$ cat src/rtl/mag_cal_if.sv
// Magnetometer sample/offset/calibration-status bundle between sensor wrapper, calibrator and heading logic.
// master drives commands and raw samples; slave (the calibrator) drives corrected samples and status.
interface mag_cal_if;
  logic               cal_start;
  logic               cal_abort;
  logic               sample_valid;
  logic signed [15:0] mag_x_in;
  logic signed [15:0] mag_y_in;
  logic signed [15:0] mag_x_out;
  logic signed [15:0] mag_y_out;
  logic               out_valid;
  logic signed [15:0] offset_x;
  logic signed [15:0] offset_y;
  logic               cal_busy;
  logic               cal_done;
  logic               cal_fail;
  logic               cal_ok;

  modport master (
    output cal_start, cal_abort, sample_valid, mag_x_in, mag_y_in,
    input  mag_x_out, mag_y_out, out_valid, offset_x, offset_y,
    input  cal_busy, cal_done, cal_fail, cal_ok
  );

  modport slave (
    input  cal_start, cal_abort, sample_valid, mag_x_in, mag_y_in,
    output mag_x_out, mag_y_out, out_valid, offset_x, offset_y,
    output cal_busy, cal_done, cal_fail, cal_ok
  );
endinterface

$ cat src/rtl/mag_cal_controller.sv
// Hard-iron calibration: min/max sweep -> centre offsets, subtracted (saturating) from every sample.
// Correction latency 1 cycle; no backpressure, every sample_valid strobe produces one out_valid strobe.
module mag_cal_controller #(
  parameter int SAMPLE_COUNT = 1024,
  parameter int MIN_SPAN     = 64
) (
  input logic      clk,
  input logic      reset_n,
  mag_cal_if.slave bus
);
  localparam int                 CW         = $clog2(SAMPLE_COUNT + 1);
  localparam logic [CW-1:0]      LAST_IDX   = CW'(SAMPLE_COUNT - 1);
  localparam logic signed [16:0] MIN_SPAN_S = 17'(MIN_SPAN);

  typedef enum logic [1:0] {IDLE, SWEEP, COMPUTE} state_t;

  typedef struct packed {
    logic signed [15:0] x;
    logic signed [15:0] y;
  } xy_t;

  state_t        state_q, state_d;
  logic [CW-1:0] cnt_q, cnt_d;
  logic          first_q, first_d;
  xy_t           min_q, min_d;
  xy_t           max_q, max_d;
  xy_t           off_q, off_d;
  xy_t           out_q, out_d;
  logic          out_vld_q, out_vld_d;
  logic          ok_q, ok_d;
  logic          done_q, done_d;
  logic          fail_q, fail_d;
  logic          busy_q, busy_d;

  xy_t                smp;
  logic signed [16:0] span_x, span_y;
  logic signed [16:0] sum_x, sum_y;
  logic               span_ok;

  function automatic logic signed [15:0] correct(input logic signed [15:0] v,
                                                 input logic signed [15:0] o);
    logic signed [16:0] d;
    d = {v[15], v} - {o[15], o};
    if (d[16] != d[15]) begin
      correct = d[16] ? 16'sh8000 : 16'sh7fff;
    end else begin
      correct = d[15:0];
    end
  endfunction

  assign smp = {bus.mag_x_in, bus.mag_y_in};

  // Spans are never negative once the first sample has seeded min and max.
  assign span_x  = {max_q.x[15], max_q.x} - {min_q.x[15], min_q.x};
  assign span_y  = {max_q.y[15], max_q.y} - {min_q.y[15], min_q.y};
  assign sum_x   = {max_q.x[15], max_q.x} + {min_q.x[15], min_q.x};
  assign sum_y   = {max_q.y[15], max_q.y} + {min_q.y[15], min_q.y};
  assign span_ok = (span_x >= MIN_SPAN_S) && (span_y >= MIN_SPAN_S);

  always_comb begin
    state_d   = state_q;
    cnt_d     = cnt_q;
    first_d   = first_q;
    min_d     = min_q;
    max_d     = max_q;
    off_d     = off_q;
    ok_d      = ok_q;
    done_d    = 1'b0;
    fail_d    = 1'b0;
    out_d     = out_q;
    out_vld_d = bus.sample_valid;

    // Correction always uses the offsets currently held, whatever the FSM state.
    if (bus.sample_valid) begin
      out_d.x = correct(smp.x, off_q.x);
      out_d.y = correct(smp.y, off_q.y);
    end

    case (state_q)
      IDLE: begin
        if (bus.cal_start && !bus.cal_abort) begin
          state_d = SWEEP;
          cnt_d   = '0;
          first_d = 1'b1;
        end
      end
      SWEEP: begin
        if (bus.cal_abort) begin
          state_d = IDLE;
        end else if (bus.sample_valid) begin
          first_d = 1'b0;
          cnt_d   = cnt_q + CW'(1);
          if (first_q) begin
            min_d = smp;
            max_d = smp;
          end else begin
            if (smp.x < min_q.x) min_d.x = smp.x;
            if (smp.x > max_q.x) max_d.x = smp.x;
            if (smp.y < min_q.y) min_d.y = smp.y;
            if (smp.y > max_q.y) max_d.y = smp.y;
          end
          if (cnt_q == LAST_IDX) state_d = COMPUTE;
        end
      end
      COMPUTE: begin
        state_d = IDLE;
        // Bits [16:1] of the 17-bit sum are the floored arithmetic half.
        if (span_ok) begin
          off_d.x = sum_x[16:1];
          off_d.y = sum_y[16:1];
          ok_d    = 1'b1;
          done_d  = 1'b1;
        end else begin
          fail_d  = 1'b1;
        end
      end
      default: state_d = IDLE;
    endcase

    busy_d = (state_d != IDLE);
  end

  always_ff @(posedge clk) begin
    if (!reset_n) begin
      state_q   <= IDLE;
      cnt_q     <= '0;
      first_q   <= 1'b0;
      min_q     <= '0;
      max_q     <= '0;
      off_q     <= '0;
      out_q     <= '0;
      out_vld_q <= 1'b0;
      ok_q      <= 1'b0;
      done_q    <= 1'b0;
      fail_q    <= 1'b0;
      busy_q    <= 1'b0;
    end else begin
      state_q   <= state_d;
      cnt_q     <= cnt_d;
      first_q   <= first_d;
      min_q     <= min_d;
      max_q     <= max_d;
      off_q     <= off_d;
      out_q     <= out_d;
      out_vld_q <= out_vld_d;
      ok_q      <= ok_d;
      done_q    <= done_d;
      fail_q    <= fail_d;
      busy_q    <= busy_d;
    end
  end

  assign bus.mag_x_out = out_q.x;
  assign bus.mag_y_out = out_q.y;
  assign bus.out_valid = out_vld_q;
  assign bus.offset_x  = off_q.x;
  assign bus.offset_y  = off_q.y;
  assign bus.cal_busy  = busy_q;
  assign bus.cal_done  = done_q;
  assign bus.cal_fail  = fail_q;
  assign bus.cal_ok    = ok_q;
endmodule

$ cat src/flat_wrapper.sv
// flat-port wrapper written by rule: the top's interface ports become plain ports
module mag_cal_controller_flat 
#(
  parameter int SAMPLE_COUNT = 1024,
  parameter int MIN_SPAN     = 64
)
  (clk, reset_n, bus_cal_start, bus_cal_abort, bus_sample_valid, bus_mag_x_in, bus_mag_y_in, bus_mag_x_out, bus_mag_y_out, bus_out_valid, bus_offset_x, bus_offset_y, bus_cal_busy, bus_cal_done, bus_cal_fail, bus_cal_ok);
  mag_cal_if bus_i ();
  input logic clk;
  input logic reset_n;
  input wire logic [$bits(bus_i.cal_start)-1:0] bus_cal_start;
  input wire logic [$bits(bus_i.cal_abort)-1:0] bus_cal_abort;
  input wire logic [$bits(bus_i.sample_valid)-1:0] bus_sample_valid;
  input wire logic [$bits(bus_i.mag_x_in)-1:0] bus_mag_x_in;
  input wire logic [$bits(bus_i.mag_y_in)-1:0] bus_mag_y_in;
  output wire logic [$bits(bus_i.mag_x_out)-1:0] bus_mag_x_out;
  output wire logic [$bits(bus_i.mag_y_out)-1:0] bus_mag_y_out;
  output wire logic [$bits(bus_i.out_valid)-1:0] bus_out_valid;
  output wire logic [$bits(bus_i.offset_x)-1:0] bus_offset_x;
  output wire logic [$bits(bus_i.offset_y)-1:0] bus_offset_y;
  output wire logic [$bits(bus_i.cal_busy)-1:0] bus_cal_busy;
  output wire logic [$bits(bus_i.cal_done)-1:0] bus_cal_done;
  output wire logic [$bits(bus_i.cal_fail)-1:0] bus_cal_fail;
  output wire logic [$bits(bus_i.cal_ok)-1:0] bus_cal_ok;
  assign bus_i.cal_start = bus_cal_start;
  assign bus_i.cal_abort = bus_cal_abort;
  assign bus_i.sample_valid = bus_sample_valid;
  assign bus_i.mag_x_in = bus_mag_x_in;
  assign bus_i.mag_y_in = bus_mag_y_in;
  assign bus_mag_x_out = bus_i.mag_x_out;
  assign bus_mag_y_out = bus_i.mag_y_out;
  assign bus_out_valid = bus_i.out_valid;
  assign bus_offset_x = bus_i.offset_x;
  assign bus_offset_y = bus_i.offset_y;
  assign bus_cal_busy = bus_i.cal_busy;
  assign bus_cal_done = bus_i.cal_done;
  assign bus_cal_fail = bus_i.cal_fail;
  assign bus_cal_ok = bus_i.cal_ok;
  mag_cal_controller #(.SAMPLE_COUNT(SAMPLE_COUNT), .MIN_SPAN(MIN_SPAN)) u_core (.clk(clk), .reset_n(reset_n), .bus(bus_i));
endmodule
$ cat config.mk
export PLATFORM = asap7
export DESIGN_NAME = mag_cal_controller_flat
export DESIGN_NICKNAME = d
export VERILOG_FILES = /design/src/rtl/mag_cal_if.sv /design/src/rtl/mag_cal_controller.sv /design/src/flat_wrapper.sv
export SDC_FILE = /design/constraint.sdc
export NUM_CORES = 1
export LEC_CHECK = 0
export BUFFER_PORTS_ARGS = -buffer_cell BUFx2_ASAP7_75t_R
export CORE_MARGIN = 1
export CORE_UTILIZATION = 55
export CORNER = BC
export DETAILED_ROUTE_END_ITERATION = 10
export PLACE_DENSITY = 0.76
export SLEW_MARGIN = 40
export SYNTH_ARGS = -nofsm -noshare
export SYNTH_HDL_FRONTEND = slang
export SYNTH_SLANG_ARGS = --single-unit
$ cat constraint.sdc
# times in ps, capacitances in fF
create_clock -name clk -period 720 [get_ports clk]
set_clock_uncertainty 20 [all_clocks]
set_input_delay 36 -clock clk [delete_from_list [all_inputs] [get_ports clk]]
set_output_delay 36 -clock clk [all_outputs]
set_load 1 [all_outputs]
# Word-level counts from Yosys, hierarchy flattened
# Cells that the tools add are included.
word_totals:
  ff_bits: 147
  wordCells: 80
classes:
  addsub: 7
  n_lt_le_gt_ge: 6
  eq_ne: 8
  muxes: 25
  bitwise: 1
  n_reduce_logical: 17
ops:
  columns: ["op", "n"]
  rows:
  - ["2-to-1 mux 16 bit", 8]
  - ["subtractor 16 x 16 -> 17 bit", 4]
  - ["2-to-1 mux 32 bit", 2]
  - ["adder 16 x 16 -> 17 bit", 2]
  - [">= comparator 17 x 8 -> 1 bit, second input constant", 2]
  - ["2-to-1 mux 11 bit", 3]
  - ["greater-than comparator 16 bit", 2]
  - ["less-than comparator 16 bit", 2]
  - ["one-hot mux 11 bit (2 select lines)", 1]
  - ["AND reduction 4 bit", 5]
  - ["nonzero test 2 bit", 6]
  - ["adder 11 x 1 -> 11 bit, second input constant", 1]
  - ["equality test 11 x 10 -> 1 bit, second input constant", 1]
  - ["2-to-1 mux 2 bit", 4]
  - ["2-to-1 mux 1 bit", 5]
  - ["!= test 2 bit, second input constant", 2]
  - ["one-hot mux 2 bit (2 select lines)", 1]
  - ["AND reduction 2 bit", 2]
  - ["equality test 2 x 1 -> 1 bit, second input constant", 1]
  - ["equality test 2 bit, second input constant", 1]
  - ["logical AND 1 bit", 2]
  - ["zero test 2 bit", 1]
  - ["!= test 1 bit", 2]
  - ["!= test 2 x 1 -> 1 bit, second input constant", 1]
  - ["other kinds (3)", 3]

# Longest topological paths before layout
logic_depth:
  depth_word: 6
  ltp_mapped: 21
  depth_no_buf: 19

# Worst setup path after synthesis
# No wires, ideal clock.
synth_timing:
  kind: "in2reg"
  start: "input bus_mag_x_in[0]"
  end: "register u_core.out_q, in the netlist u_core.bus.mag_x_out[10]"
  setup_time_ps: 10.1
  arrival_ps: 499.4
  setup_slack_ps: 190.5
  cell_stages: 21
  cell_sequence: "BUFx2 OR2x2 FAx1 FAx1 MAJx2 AO221x1 AO22x1 MAJx2 OA221x2 OR3x1 MAJx2 MAJx2 MAJx2 MAJx2 INVx1 FAx1 NAND2x1 NAND2x1 BUFx2 AO21x1 OA211x2"
synth_via:
  elab_chain_cells: 3
  word_cells_on_any_way: 4
synth_lines:
  columns: ["item", "line", "source"]
  rows:
  - ["from (decl)", "flat_wrapper.sv:14", "input wire logic [$bits(bus_i.mag_x_in)-1:0] bus_mag_x_in;"]
  - ["subtractor 16 x 16 -> 17 bit (*)", "mag_cal_controller.sv:43", "d = {v[15], v} - {o[15], o};"]
  - ["2-to-1 mux 16 bit / != test 1 bit (equally long branches)", "mag_cal_controller.sv:45, mag_cal_controller.sv:44", null]
  - ["2-to-1 mux 16 bit (*)", "mag_cal_controller.sv:44", "if (d[16] != d[15]) begin"]
  - ["to (signal assigned)", "mag_cal_controller.sv:144", "out_q <= out_d;"]
  - ["to (decl)", "mag_cal_controller.sv:28", "xy_t out_q, out_d;"]
# Every way passes the cells marked *; elsewhere a longest branch is shown, timed or not.
# A chain may end at the register's enable or synchronous reset.

# Worst setup path in the final report
layout_timing:
  start: "register u_core.off_q, in the netlist u_core.bus.offset_x[0]"
  end: "register u_core.out_q, in the netlist u_core.bus.mag_x_out[14]"
layout_via:
  elab_chain_cells: 3
  word_cells_on_any_way: 4
layout_lines:
  columns: ["item", "line", "source"]
  rows:
  - ["from (decl)", "mag_cal_controller.sv:27", "xy_t off_q, off_d;"]
  - ["from (signal assigned)", "mag_cal_controller.sv:130", "off_q <= '0;"]
  - ["from (signal assigned)", "mag_cal_controller.sv:143", "off_q <= off_d;"]
  - ["subtractor 16 x 16 -> 17 bit (*)", "mag_cal_controller.sv:43", null]
  - ["2-to-1 mux 16 bit / != test 1 bit (equally long branches)", "mag_cal_controller.sv:45, mag_cal_controller.sv:44", null]
  - ["2-to-1 mux 16 bit (*)", "mag_cal_controller.sv:44", null]
# Marks and branches as above.

==> results.toml <==
[run_status]
outcome = "completed"

[timing]
tns_ps = 0
rsz0062_at_grt = "false"
relSlewSlack_pct = 46.52
setup_violations = 0
fin_crit_sh_pct = 74.31
max_freq_ghz = 1.869
min_period_ps = 535.0
worst_slack_ps = 185.0
whs_ps = 3.334
maxSlewViolCount = 0
tightest_slew_ps = 171.1
finalHoldViolCount = 0

[clocking]
htreeDepth = 4
clk_latency_ps = 67
path_clk_slew_ps = 15
postCtsSetupBuffers = 0
cts_buffers = 17
cts_tree = "built"
cts_root_buf = "BUFx4"
clock-sinks = 147
post_cts_resized = 0
clockBufferDepth = 2

[place]
dp_hpwl_um = 2556
port_buffers = 105
gp_congestion = 0.5869
pre_cts_ws_ps = 173.0

[global_routing]
track_usage_pct = 10.83
grt_start_max_net_pins = 93
gr-max-usage-layer = "M2"
m3_usage_pct = 22.01
grtUsagem2_pct = 25.90
grt_pass1_wl_um = 5529
grt_overflow = 0
grt_pass1_vias = 11260
use_m4_pct = 2.558

[hold_path]
min_to = "u_core.max_q[13]$_SDFFE_PN0P_"
hold_path.class = "in -> reg"
min_from = "bus_mag_y_in[13]"
hold_depth = 3

[synthesis]
syn_area_sq_um = 172.1
async_reset_ff_share_pct = 0
synth-main-ff-cell = "DFFHQNx1"
syn_inst = 1378
ys_ff_latch = 147
avgSynthCellArea_sq_um = 0.1249
syn_nets = 1426
ys_warn_count = 1
synth-seq-area-share_pct = 24.91
ys_types = 44

[cells_and_area]
fin_nets = 1499
final_layout_size_suffix_gt1_share_pct = 52.73
area_delta_synth_final_pct = 8.075
insertedDiodeCount = 0
fillers = 1617

[detailed_routing]
drc = 0
drt_iter0_drc = 342
wl_per_cell_um = 2.204
ant_nets = 0
routed_wl_um = 3513
vias = 12650
vias_per_cell = 7.937
drtPass1Iterations = 4

[power_and_ir_drop]
finalPower_mw = 0.8478
powerDensity_nw_per_um2 = 4559
ir_drop_mv = 1.912
p_leak_nw = 131.5

[die]
ios = 106
die-area_sq_um = 387.6
die_w_um = 19.69
die_h_um = 19.69
core_area_sq_um = 309.9
start_util_pct = 55.53
rows = 65

[setup_path]
reg2reg_to = "u_core.bus.mag_x_out[14]$_SDFFE_PN0P_"
worstSetupStartpointType = "flop"
required_ps = 760
ff2ff_path_depth = 19
r2r-start = "u_core.bus.offset_x[0]$_SDFFE_PN0P_"
critPathCaptureType = "flop"
crit_fanout = 14
worst-setup-path-type = "reg -> reg"
arrival_ps = 575
reg2reg_slack_ps = 185

[flow_run]
cap_violations = 0
## report_power, final
part / switching (mW) / internal, mW / leakage [nW]
clock network: 0.143 / 0.202 / 5.47
logic: 0.0771 / 0.0973 / 102
registers: 0.00960 / 0.318 / 24.1
## sequential cells by signal, indices dropped and copies added, names as in the netlist
signal	flops
u_core.bus.mag_x_out	16
u_core.bus.cal_ok	1
u_core.first_q	1
u_core.min_q	32
u_core.bus.cal_done	1
u_core.bus.offset_x	16
u_core.bus.out_valid	1
u_core.cnt_q	11
u_core.max_q	32
u_core.state_q	2
u_core.bus.offset_y	16
u_core.bus.cal_busy	1
u_core.bus.cal_fail	1
u_core.bus.mag_y_out	16
## cell usage after synthesis (4+ instances only)
| master | instances | area share, % |
|---|---|---|
| NAND2x1 | 112 | 5.7 |
| AO221x1 | 25 | 2.1 |
| AND3x1 | 28 | 1.4 |
| FAx1 | 11 | 1.3 |
| BUFx2 | 109 | 4.6 |
| AND2x2 | 63 | 3.2 |
| AO22x1 | 25 | 1.9 |
| AOI21x1 | 13 | 0.88 |
| AOI211x1 | 4 | 0.41 |
| OA31x2 | 8 | 1.0 |
| AO21x1 | 86 | 4.4 |
| OA222x2 | 5 | 0.51 |
| OR2x2 | 54 | 2.7 |
| OR4x1 | 4 | 0.24 |
| OA21x2 | 45 | 2.7 |
| DFFHQNx1 | 147 | 25 |
| XOR2x2 | 46 | 4.3 |
| AND4x1 | 18 | 1.1 |
| NAND3x1 | 4 | 0.37 |
| NOR2x1 | 14 | 0.71 |
| OA22x2 | 9 | 0.76 |
| OAI21x1 | 16 | 1.1 |
| AOI22x1 | 4 | 0.34 |
| AO211x2 | 5 | 0.68 |
| BUFx3 | 13 | 0.66 |
| INVx1 | 135 | 3.4 |
| OA211x2 | 156 | 11 |
| MAJx2 | 65 | 5.0 |
| OR3x1 | 32 | 1.6 |
| XNOR2x2 | 90 | 8.4 |
## final cells by class
| type | instances | area (sq um) | area share, % |
|---|---|---|---|
| multi-input combinational | 967 | 113.5 | 61.06 |
| inverter | 138 | 6.080 | 3.269 |
| clock inverter | 10 | 1.385 | 0.7448 |
| sequential | 147 | 42.87 | 23.05 |
| tap | 130 | 3.791 | 2.038 |
| timing repair buffer | 180 | 13.43 | 7.221 |
| clock buffer | 22 | 4.870 | 2.619 |
## timing repair
action,4_1_cts,5_1_grt
setup endpoints to repair,0,0
hold buffers,69,1
hold endpoints to repair,67,2
## logic make-up after synthesis
| logic type | count (synthesis) | share of synthesized area [%] |
|---|---|---|
| buffers and inverters | 264 | 9.117 |
| AOI/OAI and AO/OA | 411 | 28.45 |
| DFF | 147 | 24.91 |
| xor gates and xnor gates | 139 | 12.98 |
| adders and majority gates | 76 | 6.262 |
| and+or+nand+nor | 341 | 18.28 |
## critical path: stages (launching register included)
cell and delay, ps:
DFFHQNx1 48, OR2x2 22, FAx1 25, FAx1 28, MAJx2 27, AO221x1 20
AO22x1 23, MAJx2 25, OA221x2 28, OR3x1 24, MAJx2 22, MAJx2 22
MAJx2 21, MAJx2 19, INVx1 9, FAx1 42, NAND2x1 20, NAND2x1 31
AO21x1 25, OA211x2 27
## metrics by stage
step                instances  utilization, %  area (sq um)
floorplan                1378               -         172.1
global placement         1488           56.15         174.0
detailed placement       1492           56.34         174.6
CTS                      1593           59.99         185.9
global route             1594           60.01         186.0
finish                   1594           60.01         186.0
## per-layer routing
layer / wire length [um] / vias up
M3: 1713 / 684
M1: - / 4907
M2: 1404 / 6977
M5: 67 / 0
M6: 0 / 0
M7: 0 / -
M4: 328 / 84
## worst max path at each step
stage | start | end | slack, ps | cells past startpoint
CTS | u_core.bus.offset_x[0]$_SDFFE_PN0P_ | u_core.bus.mag_x_out[6]$_SDFFE_PN0P_ | 189 | 19
finish | u_core.bus.offset_x[0]$_SDFFE_PN0P_ | u_core.bus.mag_x_out[14]$_SDFFE_PN0P_ | 185 | 19
global placement | bus_mag_x_in[0] | u_core.bus.mag_x_out[5]$_SDFFE_PN0P_ | 181 | 20
floorplan | bus_mag_x_in[0] | u_core.bus.mag_x_out[10]$_SDFFE_PN0P_ | 190 | 21
global route | u_core.bus.offset_x[0]$_SDFFE_PN0P_ | u_core.bus.mag_x_out[6]$_SDFFE_PN0P_ | 173 | 19
detailed placement | bus_mag_x_in[0] | u_core.bus.mag_x_out[6]$_SDFFE_PN0P_ | 173 | 20
## cell usage in the layout (no fill, tap or decap), drive strengths merged, types with 25 or more instances in the layout
cell    synthesis  routed
BUF           126     202
OA211         156     156
DFFHQN        147     147
INV           138     146
NAND2         112     112
XNOR2          93      93
AO21           86      86
MAJ            65      65
AND2           63      63
OR2            54      54
XOR2           46      46
OA21           45      45
OR3            32      32
AND3           28      28
AO221          25      25
AO22           25      25
Power figures use the tool's default switching activity.
